==> src/rtl/arith_pkg.sv <==
// Shared opcodes, sign selects and FSM states for the
// sequential multiply/divide unit.
package arith_pkg;

  localparam logic OP_MUL       = 1'b0;
  localparam logic OP_DIV       = 1'b1;
  localparam logic SEL_UNSIGNED = 1'b0;
  localparam logic SEL_SIGNED   = 1'b1;

  typedef enum logic [1:0] {
    IDLE,
    CALC,
    FIX,
    DONE
  } state_e;

endpackage

==> src/rtl/arith_cond_negate.sv <==
// Two's complement conditional negate: out = neg ? -in : in.
// Used for operand magnitudes and result sign correction.
module arith_cond_negate #(
  parameter int WIDTH = 32
) (
  input  logic [WIDTH-1:0] in_val,
  input  logic             neg,
  output logic [WIDTH-1:0] out_val
);

  always_comb begin
    out_val = neg ? (~in_val + WIDTH'(1)) : in_val;
  end

endmodule

==> src/rtl/arith_seq_muldiv.sv <==
// Radix-2 sequential signed/unsigned multiply-divide unit.
// Shared adder serves shift-add MUL and restoring DIV.
module arith_seq_muldiv
  import arith_pkg::*;
#(
  parameter int WIDTH = 32
) (
  input  logic             clk,
  input  logic             rst,
  input  logic             start,
  input  logic             OpCode,
  input  logic             S_or_U,
  input  logic [WIDTH-1:0] A,
  input  logic [WIDTH-1:0] B,
  output logic             busy,
  output logic             done,
  output logic             div_by_zero,
  output logic [WIDTH-1:0] ArithAnswerOne,
  output logic [WIDTH-1:0] ArithAnswerTwo
);

  localparam int CNT_W = $clog2(WIDTH + 1);
  localparam int W2    = 2 * WIDTH;

  state_e             state_q, state_d;
  logic [WIDTH-1:0]   a_q, a_d;
  logic [WIDTH-1:0]   b_q, b_d;
  logic               op_q, op_d;
  logic               sgn_q, sgn_d;
  logic               prep_q, prep_d;
  logic [CNT_W-1:0]   cnt_q, cnt_d;
  logic [W2-1:0]      acc_q, acc_d;
  logic [WIDTH-1:0]   sr_q, sr_d;
  logic [WIDTH-1:0]   ans1_q, ans1_d;
  logic [WIDTH-1:0]   ans2_q, ans2_d;
  logic               dbz_q, dbz_d;

  logic               signed_op;
  logic               neg_a, neg_b, neg_p;
  logic [WIDTH-1:0]   mag_a, mag_b;
  logic [W2-1:0]      prod_fix;
  logic [WIDTH-1:0]   quo_fix, rem_fix;
  logic [WIDTH-1:0]   addend;
  logic [WIDTH:0]     add_x, add_y;
  logic               add_ci;
  logic [WIDTH+1:0]   sum_w;
  logic               qbit;
  logic [WIDTH-1:0]   rem_new;

  assign signed_op = (sgn_q == SEL_SIGNED);
  assign neg_a     = signed_op & a_q[WIDTH-1];
  assign neg_b     = signed_op & b_q[WIDTH-1];
  assign neg_p     = neg_a ^ neg_b;

  arith_cond_negate #(.WIDTH(WIDTH)) u_mag_a (
    .in_val (a_q),
    .neg    (neg_a),
    .out_val(mag_a)
  );

  arith_cond_negate #(.WIDTH(WIDTH)) u_mag_b (
    .in_val (b_q),
    .neg    (neg_b),
    .out_val(mag_b)
  );

  arith_cond_negate #(.WIDTH(W2)) u_fix_prod (
    .in_val (acc_q),
    .neg    (neg_p),
    .out_val(prod_fix)
  );

  arith_cond_negate #(.WIDTH(WIDTH)) u_fix_quo (
    .in_val (sr_q),
    .neg    (neg_p),
    .out_val(quo_fix)
  );

  arith_cond_negate #(.WIDTH(WIDTH)) u_fix_rem (
    .in_val (acc_q[W2-1:WIDTH]),
    .neg    (neg_a),
    .out_val(rem_fix)
  );

  // DIV subtracts via x + ~y + 1; the top carry means no borrow
  always_comb begin
    addend = sr_q[0] ? mag_a : '0;
    if (op_q == OP_DIV) begin
      add_x  = {acc_q[W2-1:WIDTH], sr_q[WIDTH-1]};
      add_y  = ~{1'b0, mag_b};
      add_ci = 1'b1;
    end else begin
      add_x  = {1'b0, acc_q[W2-1:WIDTH]};
      add_y  = {1'b0, addend};
      add_ci = 1'b0;
    end
    sum_w   = {1'b0, add_x} + {1'b0, add_y}
            + {{(WIDTH+1){1'b0}}, add_ci};
    qbit    = sum_w[WIDTH+1];
    rem_new = qbit ? sum_w[WIDTH-1:0] : add_x[WIDTH-1:0];
  end

  always_comb begin
    state_d = state_q;
    a_d     = a_q;
    b_d     = b_q;
    op_d    = op_q;
    sgn_d   = sgn_q;
    prep_d  = prep_q;
    cnt_d   = cnt_q;
    acc_d   = acc_q;
    sr_d    = sr_q;
    ans1_d  = ans1_q;
    ans2_d  = ans2_q;
    dbz_d   = dbz_q;
    unique case (state_q)
      IDLE: begin
        if (start) begin
          state_d = CALC;
          a_d     = A;
          b_d     = B;
          op_d    = OpCode;
          sgn_d   = S_or_U;
          prep_d  = 1'b1;
          cnt_d   = '0;
        end
      end
      CALC: begin
        // first CALC cycle loads the registered magnitudes
        if (prep_q) begin
          prep_d = 1'b0;
          acc_d  = '0;
          sr_d   = (op_q == OP_DIV) ? mag_a : mag_b;
        end else begin
          if (op_q == OP_DIV) begin
            acc_d = {rem_new, acc_q[WIDTH-1:0]};
            sr_d  = {sr_q[WIDTH-2:0], qbit};
          end else begin
            acc_d = {sum_w[WIDTH:0], acc_q[WIDTH-1:1]};
            sr_d  = sr_q >> 1;
          end
          cnt_d = cnt_q + CNT_W'(1);
          if (cnt_q == CNT_W'(WIDTH - 1)) begin
            state_d = FIX;
          end
        end
      end
      FIX: begin
        state_d = DONE;
        if (op_q == OP_MUL) begin
          ans1_d = prod_fix[WIDTH-1:0];
          ans2_d = prod_fix[W2-1:WIDTH];
          dbz_d  = 1'b0;
        end else if (b_q == '0) begin
          ans1_d = '1;
          ans2_d = a_q;
          dbz_d  = 1'b1;
        end else begin
          ans1_d = quo_fix;
          ans2_d = rem_fix;
          dbz_d  = 1'b0;
        end
      end
      DONE: begin
        state_d = IDLE;
        cnt_d   = '0;
      end
      default: state_d = IDLE;
    endcase
  end

  always_ff @(posedge clk) begin
    if (rst) begin
      state_q <= IDLE;
      a_q     <= '0;
      b_q     <= '0;
      op_q    <= OP_MUL;
      sgn_q   <= SEL_UNSIGNED;
      prep_q  <= 1'b0;
      cnt_q   <= '0;
      acc_q   <= '0;
      sr_q    <= '0;
      ans1_q  <= '0;
      ans2_q  <= '0;
      dbz_q   <= 1'b0;
    end else begin
      state_q <= state_d;
      a_q     <= a_d;
      b_q     <= b_d;
      op_q    <= op_d;
      sgn_q   <= sgn_d;
      prep_q  <= prep_d;
      cnt_q   <= cnt_d;
      acc_q   <= acc_d;
      sr_q    <= sr_d;
      ans1_q  <= ans1_d;
      ans2_q  <= ans2_d;
      dbz_q   <= dbz_d;
    end
  end

  assign busy           = (state_q == CALC) || (state_q == FIX);
  assign done           = (state_q == DONE);
  assign div_by_zero    = dbz_q;
  assign ArithAnswerOne = ans1_q;
  assign ArithAnswerTwo = ans2_q;

endmodule

==> config.mk <==
export PLATFORM = ihp-sg13g2
export DESIGN_NAME = arith_seq_muldiv
export DESIGN_NICKNAME = d
export VERILOG_FILES = /design/src/rtl/arith_pkg.sv /design/src/rtl/arith_cond_negate.sv /design/src/rtl/arith_seq_muldiv.sv
export SDC_FILE = /design/constraint.sdc
export NUM_CORES = 1
export LEC_CHECK = 0
export BUFFER_PORTS_ARGS = -buffer_cell sg13g2_buf_2
export CAP_MARGIN = 20
export CORE_UTILIZATION = 57
export DETAILED_ROUTE_END_ITERATION = 8
export MAX_ROUTING_LAYER = Metal4
export PLACE_DENSITY = 0.79
export REMOVE_ABC_BUFFERS = 1
export SLEW_MARGIN = 20
export SYNTH_ARGS = -nofsm -noshare
export SYNTH_HDL_FRONTEND = slang
export SYNTH_HIERARCHICAL = 1
export SYNTH_SLANG_ARGS = --single-unit
==> constraint.sdc <==
create_clock -name clk -period 2.85 [get_ports clk]
set_input_delay 0.57 -clock clk [delete_from_list [all_inputs] [get_ports clk]]
set_output_delay 0.57 -clock clk [all_outputs]
set_load 0.02 [all_outputs]
==> out/results.tsv, run 1 <==
metric	value	unit
status	finished with violations	
failing checks	negative setup slack	
Rows	66	
wire length on Metal4	8.79	mm
Horiz. Die Dim	289	um
fmax	314	MHz
crit-path max FO	5	
pin count of the biggest net entering global routing	9	
Req. time, crit path	3040	ps
commonest non-fill, non-tap cells in the layout	buf_1 (592), nand2_1 (350), nor2_1 (310)	
dpl hpwl	75.6	mm
max-fanout violation count	0	
final setup vio count	33	
CTS Buffer Depth	3	
RePlAce Congestion	0.677	
yosys warns	8	
Initial Utilization	58.2	%
Post-route DRC	0	
CTS tree	built	
commonest non-fill, non-tap cell in the layout	buf_1	
WL per Instance	26.7	um
Num CTS Buffers	39	
CTS H-tree lvls	3	
FF+latch count, synth	236	
static leakage power	1410	nW
Post-synth top flop	dfrbpq_1	
clk slew on worst S/H paths	30	ps
post-synth top area cell	dfrbpq_1	
vias in the first global route	21179	
Final Util	70.6	%
CP Class	reg -> reg	
GRT overflow	0	
share of cells above drive strength 1	9.79	%
Detail Route Antenna Nets	0	
nature of the critical path endpoint	flip-flop	
Layout Skew	24.8	ps
routed vias/inst	6.27	
Min-Delay Path Class	reg -> reg	
Initial DRC Count	1782	
Root Buffer	buf_8	
Core Box Area	63200	um2
Power Dens Cells	203	nW/um2
Area contributors post-synth	dfrbpq_1 (31%), xnor2_1 (8.9%), nand2_1 (7.1%)	
Buffers on Ports	135	
chip height	289	um
MaxCap Viol Count	0	
wire length on Metal3	40.8	mm
cell count after synthesis	2675	
global-route wire length before repair	144	mm
Unique masters post-synth	41	
Syn Area/Cell	13.8	um2
final worst setup slack	-338	ps
fin cells	3515	
Tcrit/Tclk final	112	%
CTS Hold Buffers Added	0	
fin nets	3583	
clk sinks	236	
RSZ-0062 raised after global routing	true	
Tightest Pin Transition	605	ps
I/O pins	136	
Hold Worst Slack	300	ps
die area	83600	um2
arrival time at the worst endpoint	3380	ps
register area share after synthesis	31.4	%
total track usage	19.7	%
worst-skew pair later-pin latency	320	ps
initial antenna violation count	0	
vias	22024	
wire length on Metal2	44.2	mm
Rel. slew slack	75.9	%
drt total wl	93.8	mm
post-synth top area share	31.4	%
Slew Viols, Final	0	
fin crit period	3190	ps
Hold Violations, Final	0	
Pre-Repair DR Iteration Count	5	
area growth from synthesis to layout	21.3	%
CP Launch Type	flip-flop	
Max VDD drop	0.00436	V
n_diodes	0	
n_taps	0	
worst slack at placement	-457	ps
Post-Syn Area	36800	um2
Placed Cells	3426	
-- final cells by class --
class	instances	area, um2
Timing Repair Buffer	825	6870
Sequential cell	236	11600
Clock inverter	1	10.9
Tie cell	236	1710
Inverter	26	147
Multi-Input combinational cell	2150	22700
Fill cell	3129	18600
Clock buffer	41	1660
-- cells in the mapped netlist (all sizes together), types with 34 or more instances --
cell type / n
buf: 262
nand3: 35
nor3: 108
nand2: 365
nand2b: 63
o21ai: 210
xnor2: 225
and2: 36
dfrbpq: 236
a21oi: 234
or3: 39
mux2: 89
nor2b: 46
nor2: 312
or2: 81
a22oi: 77
nor4: 34
-- cell families after synthesis --
family / count (synthesis) / share of synthesized area [%]
flops: 236 / 31.4
other cells: 1 / 0.0197
xor+xnor: 251 / 9.90
buf+inv: 288 / 7.38
simple gates: 1207 / 28.5
compound gates: 572 / 15.2
mux: 120 / 7.60
-- worst paths after layout --
kind                           start            endpoint  slack [ps]  cells past startpoint
setup / recovery              b_q[1]           acc_q[40]        -340                     22
hold / removal    ArithAnswerTwo[24]  ArithAnswerTwo[24]         300                      2
setup reg to reg              b_q[1]           acc_q[40]        -340                     22
hold reg to reg   ArithAnswerTwo[24]  ArithAnswerTwo[24]         300                      2
-- worst max-delay path, cell delays in order, from the launching register on --
cell      delay (ps)
dfrbpq_1         170
or4_1            290
nor4_2           140
buf_2            120
nand2_2           80
nand2_1           70
xnor2_1          240
buf_1            160
nand2b_1          90
nand3b_1         110
o21ai_1          140
and4_1           210
a221oi_1          90
buf_2            130
a21oi_2           80
and4_1           160
a21o_1           160
buf_8            120
buf_16            80
mux2_1           160
mux2_1           140
a22oi_1           90
nor2_1            50
-- sequential cells by signal, indices dropped and copies added (netlist names), 2 cells and up --
register and flops:
acc_q 64, ArithAnswerOne 32, b_q 32, ArithAnswerTwo 32, cnt_q 6, a_q 32, state_q 2, sr_q 32
-- repair_timing --
| item | in CTS | in global routing |
|---|---|---|
| endpoints found under the hold margin | 0 | 0 |
| endpoints found under the setup margin | 33 | 33 |
| resized for setup | 33 | 32 |
| pin swaps | 41 | 55 |
| setup buffers | 32 | 19 |
| cloned | 0 | 0 |
-- per-stage QoR --
stage / power, W / setup TNS (ps) / area (um2)
floorplan: 0.00560 / -290910 / 35900
global placement: 0.00603 / -5690 / 42200
detailed placement: 0.00609 / -9720 / 42200
CTS: 0.00901 / -6360 / 44300
global route: 0.00932 / -13750 / 44600
finish: 0.00906 / -9290 / 44600
-- routing by layer --
| metal | GRT usage (%) | up-vias | share of wire (%) |
|---|---|---|---|
| Metal2 | 34.8 | 9974 | 47 |
| Metal4 | 1.44 | 0 | 9.4 |
| Metal3 | 22.2 | 1232 | 44 |
| Metal5 | - | - | 0 |
| Metal1 | - | 10818 | - |
-- power breakdown --
| part | switching [W] | internal [W] | total, W |
|---|---|---|---|
| combinational | 0.000886 | 0.000623 | 0.00151 |
| clock | 0.00105 | 0.00186 | 0.00291 |
| sequential | 0.0000568 | 0.00458 | 0.00464 |
| total | 0.00199 | 0.00707 | 0.00906 |
Note: power is estimated with default switching activity, not from simulation.
==> inputs of run 2 (changes only) <==
--- a/config.mk
+++ b/config.mk
@@ -10,8 +10,9 @@
 export CORE_UTILIZATION = 57
 export DETAILED_ROUTE_END_ITERATION = 8
 export MAX_ROUTING_LAYER = Metal4
-export PLACE_DENSITY = 0.79
+export PLACE_DENSITY = 0.84
 export REMOVE_ABC_BUFFERS = 1
+export SKIP_LAST_GASP = 1
 export SLEW_MARGIN = 20
 export SYNTH_ARGS = -nofsm -noshare
 export SYNTH_HDL_FRONTEND = slang
==> out/results.tsv, run 2 (synthesized netlist as in run 1, its figures left out) <==
metric	value	unit	change
HP Start	ArithAnswerTwo[30]		
Num CTS Buffers	39		unchanged
Root Buffer	buf_8		
n_diodes	0		unchanged
GRT overflow	0		unchanged
worst-skew pair later-pin latency	310	ps	about the same
RePlAce Congestion	0.743		+9.8%
R2R Setup Slk	-380	ps	-40 ps
routed vias/inst	6.47		+3.3%
nature of the critical path endpoint	flip-flop		
CTS Buffer Depth	3		unchanged
filler instances	2925		-6.5%
Buffers on Ports	135		unchanged
Tightest Pin Transition	656	ps	+50.7 ps
Horiz. Die Dim	289	um	unchanged
max-fanout violation count	0		unchanged
WL per Instance	27.5	um	+2.9%
Max VDD drop	0.00476	V	+9.2%
Req. time, crit path	3040	ps	about the same
Initial DRC Count	2126		+19%
fin cells	3507		-0.23%
chip height	289	um	unchanged
clk sinks	236		unchanged
Post-DP Area	42000	um2	-0.60%
WHS Endpoint	ArithAnswerTwo[30]		
die area	83600	um2	unchanged
CP Cell Sequence	or4_2, nor4_2, buf_2, nand2_2, o21ai_1, xnor2_1, nand2_2, mux2_1, a221oi_1, and4_1, a221oi_1, buf_1, a21oi_2, and4_1, a21o_1, buf_8, buf_1, buf_8, buf_8, mux2_1, a221oi_1, nor2_1		
Slew Viols, Final	0		unchanged
crit-path max FO	6		+1
RR Endpoint	acc_q[45]		
fin crit period	3230	ps	+39.6 ps
final setup vio count	33		unchanged
Min-Delay Path Class	reg -> reg		
Fin Setup TNS	-9630	ps	-343 ps
Layout Skew	16.2	ps	-8.58 ps
n_taps	0		unchanged
total track usage	20.0	%	+0.34 points
vias	22691		+3.0%
share of cells above drive strength 1	9.21	%	-0.58 points
Power Dens Cells	203	nW/um2	+0.23%
MaxCap Viol Count	0		unchanged
RSZ-0062 raised after global routing	true		
static leakage power	1460	nW	+3.5%
CTS tree	built		
failing checks	negative setup slack		
Core Box Area	63200	um2	unchanged
Initial Utilization	58.2	%	unchanged
Pre-Repair DR Iteration Count	5		unchanged
Slowest cell on crit path	or4_2		
reg2reg start	a_q[7]		
status	finished with violations		
max reg flops	64		unchanged
dpl hpwl	77.1	mm	+2.1%
final worst setup slack	-378	ps	-39.6 ps
Hold Worst Slack	301	ps	+1.16 ps
initial antenna violation count	0		unchanged
Tcrit/Tclk final	113	%	+1.4 points
Rows	66		unchanged
crit-path max cell delay	270	ps	-20 ps
Post-route DRC	0		unchanged
pin count of the biggest net entering global routing	9		unchanged
wire length on Metal2	44.8	mm	+1.4%
Detail Route Antenna Nets	0		unchanged
CTS H-tree lvls	3		unchanged
WHS Path Cells	2		unchanged
Placed Cells	3407		-0.55%
global-route wire length before repair	146	mm	+1.2%
wire length on Metal4	10.6	mm	+20%
fin nets	3575		-0.22%
largest register by flop count	acc_q		
fmax	310	MHz	-1.2%
Register-to-Register Path Depth	22		unchanged
Rel. slew slack	73.8	%	-2.0 points
area growth from synthesis to layout	20.8	%	
Post-Layout Inst Area	44500	um2	-0.39%
Pwr Total	0.00905	W	-0.16%
wire length on Metal3	41.0	mm	+0.37%
clk slew on worst S/H paths	30	ps	about the same
commonest non-fill, non-tap cell in the layout	buf_1		
arrival time at the worst endpoint	3410	ps	+30 ps
drt total wl	96.3	mm	+2.7%
CP Launch Type	flip-flop		
commonest non-fill, non-tap cells in the layout	buf_1 (612), nand2_1 (349), nor2_1 (309)		
I/O pins	136		unchanged
vias in the first global route	20836		-1.6%
CP Class	reg -> reg		
Hold Violations, Final	0		unchanged
-- run 2: power by group --
group | switching (W) | total [W] | internal (W)
Clock | 0.00104 | 0.00290 | 0.00186
Sequential | 0.0000595 | 0.00464 | 0.00458
Combinational | 0.000900 | 0.00150 | 0.000602
Total | 0.00200 | 0.00905 | 0.00705
-- run 2: final cells by class --
| cell class | count | area [um2] | share of cell area (%) |
|---|---|---|---|
| Clock inverter | 1 | 10.9 | 0.0245 |
| Sequential cell | 236 | 11600 | 26.0 |
| Tie cell | 236 | 1710 | 3.85 |
| Multi-Input combinational cell | 2150 | 22700 | 51.1 |
| Clock buffer | 41 | 1660 | 3.74 |
| Timing Repair Buffer | 817 | 6650 | 15.0 |
| Inverter | 26 | 147 | 0.331 |
-- run 2: timing repair --
action | 4_1_cts | 5_1_grt
pin swaps | 36 | 69
setup buffers | 35 | 29
gates cloned | 0 | 0
gates resized for setup | 30 | 37
endpoints found under the setup margin | 33 | 33
hold endpoints to repair | 0 | 0
hold buffers | 0 | 0
-- run 2: per-stage QoR --
stage | worst slack, ps | util [%]
floorplan | -3130 | -
global placement | -254 | 66.4
detailed placement | -321 | 66.4
CTS | -213 | 69.7
global route | -515 | 70.3
finish | -378 | 70.3
-- run 2: critical path: cells and delay by family (launching register included) --
family	cells	cell delay [ps]
xor+xnor	1	140
mux	2	320
compound gates	6	840
simple gates	7	1040
buf+inv	6	620
flops	1	180
-- run 2: metal layers --
metal	share of wire (%)	track usage [%]	vias up
Metal1	-	-	10818
Metal2	47	35.9	10223
Metal3	43	22.1	1650
Metal4	11	1.64	0
Metal5	0	-	-
-- run 2: how the worst max path moves through the flow --
stage          startpoint        end  slack [ps]  depth (start not counted)
3_5_place_dp       b_q[7]  acc_q[52]        -320                         22
2_1_floorplan        op_q  acc_q[40]       -3130                         12
3_3_place_gp       a_q[1]  acc_q[52]        -250                         20
6_report           a_q[7]  acc_q[45]        -380                         22
4_1_cts            a_q[0]  acc_q[35]        -210                         21
5_1_grt            a_q[3]  acc_q[35]        -510                         21
==> inputs of run 3 (changes only) <==
==> constraint.sdc (replaced) <==
create_clock -name clk -period 2.6 [get_ports clk]
set_input_delay 0.52 -clock clk [delete_from_list [all_inputs] [get_ports clk]]
set_output_delay 0.52 -clock clk [all_outputs]
set_load 0.02 [all_outputs]
==> out/results.tsv, run 3 (synthesized netlist as in run 1, its figures left out) <==
metric	value	unit	change
status	finished with violations		
failing checks	negative setup slack		
routed vias/inst	6.42		-0.72%
switching share of power	22.5	%	+0.40 points
CTS H-tree lvls	3		unchanged
commonest non-fill, non-tap cells in the layout	buf_1 (656), nand2_1 (354), nor2_1 (307)		
Initial DRC Count	2393		+13%
CTS Hold Buffers Added	0		unchanged
WL per Instance	27.6	um	+0.55%
fin nets	3650		+2.1%
most used cell along the critical path	buf_2		
max-fanout violation count	0		unchanged
Psw	0.00225	W	+13%
Horiz. Die Dim	289	um	unchanged
max reg flops	64		unchanged
arrival time at the worst endpoint	3570	ps	+160 ps
vias	23010		+1.4%
vias in the first global route	21504		+3.2%
WHS Endpoint	ArithAnswerOne[31]		
final worst setup slack	-779	ps	-402 ps
CTS tree	built		
fmax	296	MHz	-4.5%
wire length on Metal3	41.5	mm	+1.3%
nature of the critical path endpoint	flip-flop		
Req. time, crit path	2790	ps	-250 ps
Slowest cell on crit path	or4_1		
global-route wire length before repair	150	mm	+2.9%
Pint	0.00776	W	+10%
R2R Setup Slk	-780	ps	-400 ps
chip height	289	um	unchanged
RePlAce Congestion	0.725		-2.5%
Pre-Repair DR Iteration Count	5		unchanged
MaxCap Viol Count	0		unchanged
dpl hpwl	78.3	mm	+1.5%
Hold Violations, Final	0		unchanged
Fin Setup TNS	-21290	ps	-11,660 ps
commonest non-fill, non-tap cell in the layout	buf_1		
initial antenna violation count	0		unchanged
Detail Route Antenna Nets	0		unchanged
n_diodes	0		unchanged
RSZ-0062 raised after global routing	true		
clk slew on worst S/H paths	30	ps	about the same
Min-Delay Path Class	reg -> reg		
WHS Path Cells	2		unchanged
Max VDD drop	0.00711	V	+50%
Rel. slew slack	78.7	%	+4.8 points
Core Box Area	63200	um2	unchanged
static leakage power	1420	nW	-2.8%
area growth from synthesis to layout	22.6	%	
CP Launch Type	flip-flop		
I/O pins	136		unchanged
Buffers on Ports	135		unchanged
wire length on Metal4	12.7	mm	+20%
crit-path max FO	3		-3
die area	83600	um2	unchanged
wire length on Metal2	44.8	mm	-0.10%
pin count of the biggest net entering global routing	9		unchanged
CTS Buffer Depth	3		unchanged
Post-route DRC	0		unchanged
RR Endpoint	acc_q[61]		
fin crit period	3380	ps	+152 ps
reg2reg start	a_q[1]		
worst-skew pair later-pin latency	310	ps	about the same
logic gate share of total power	17.0	%	+0.4 points
worst slack at placement	-668	ps	-346 ps
sequential power share	50.8	%	-0.5 points
clk sinks	236		unchanged
crit-path max cell delay	250	ps	-20 ps
n_taps	0		unchanged
CP Class	reg -> reg		
Rows	66		unchanged
Root Buffer	buf_8		
Power Dens Cells	222	nW/um2	+9.0%
largest register by flop count	acc_q		
Slew Viols, Final	0		unchanged
Tcrit/Tclk final	130	%	+17 points
share of cells above drive strength 1	9.83	%	+0.62 points
Tightest Pin Transition	534	ps	-121 ps
Register-to-Register Path Depth	23		+4.5%
Layout Skew	22.2	ps	+5.98 ps
HP Start	ArithAnswerOne[31]		
Clk network pwr share	32.2	%	about the same
total track usage	20.6	%	+0.56 points
Num CTS Buffers	39		unchanged
Initial Utilization	58.2	%	unchanged
drt total wl	98.9	mm	+2.7%
CP Cell Sequence	or4_1, buf_2, nor3_2, nand2_2, buf_2, o21ai_1, xnor2_1, nand2_1, xor2_1, o21ai_1, buf_2, and4_1, a221oi_1, buf_2, a21oi_2, buf_2, nand4_1, a21oi_1, nand2b_2, buf_2, mux2_1, o21ai_1, nand3b_1		
GRT overflow	0		unchanged
Final Util	71.4	%	+1.0 points
final setup vio count	33		unchanged
[run 3: changes by cell type in the layout (fill, tap and decap cells not counted), moves of 3 or more]
cell / previous run / this run
nand2_2: 16 / 11
buf_8: 28 / 31
nand2_1: 349 / 354
buf_1: 612 / 656
buf_2: 178 / 205
[run 3: how the worst max path moves through the flow]
stage	startpoint	to
global route	a_q[1]	acc_q[61]
detailed placement	b_q[7]	acc_q[56]
floorplan	op_q	acc_q[40]
finish	a_q[1]	acc_q[61]
CTS	b_q[3]	acc_q[35]
global placement	a_q[1]	acc_q[52]
[run 3: timing repair]
item | 4_1_cts | 5_1_grt
setup buffers | 48 | 33
gates resized for setup | 27 | 41
setup endpoints to repair | 33 | 33
pin swaps | 57 | 84
[run 3: area by class of cell]
class	count	area (um2)
clock inverter	1	10.9
inverter	26	147
clock buffer	41	1660
tie	236	1710
fill	2956	18100
multi-input combinational	2150	22700
timing repair buffer	892	7300
sequential	236	11600
[run 3: worst max-delay path: cells and delay by family (launching register included)]
kind / cells / cell delay, ps
muxes: 1 / 170
buffers and inverters: 6 / 640
DFF: 1 / 170
xor gates and xnor gates: 2 / 340
AOI/OAI and AO/OA: 6 / 710
and+or+nand+nor: 8 / 1260
[run 3: power groups by stage]
stage	Sequential, W	Combinational (W)	Clock, W
global route	0.00509	0.00183	0.00335
finish	0.00509	0.00170	0.00322
detailed placement	0.00512	0.00157	0
global placement	0.00512	0.00151	0
floorplan	0.00517	0.000961	0
CTS	0.00508	0.00161	0.00321
[run 3: layer usage]
metal / global-route usage, % / part of all wire (%) / up-vias
Metal2: 36.2 / 45 / 10270
Metal5: - / 0 / -
Metal3: 22.5 / 42 / 1794
Metal4: 2.59 / 13 / 0
Metal1: - / - / 10946
[run 3: metrics by stage]
stage / cell area (um2) / hold WS [ps] / cells / total power (W)
finish: 45100 / 299 / 3582 / 0.0100
global route: 45100 / 311 / 3582 / 0.0103
CTS: 44700 / 302 / 3559 / 0.00990
detailed placement: 42600 / 295 / 3471 / 0.00669
global placement: 42600 / 291 / 3471 / 0.00663
floorplan: 35900 / 281 / 2648 / 0.00613
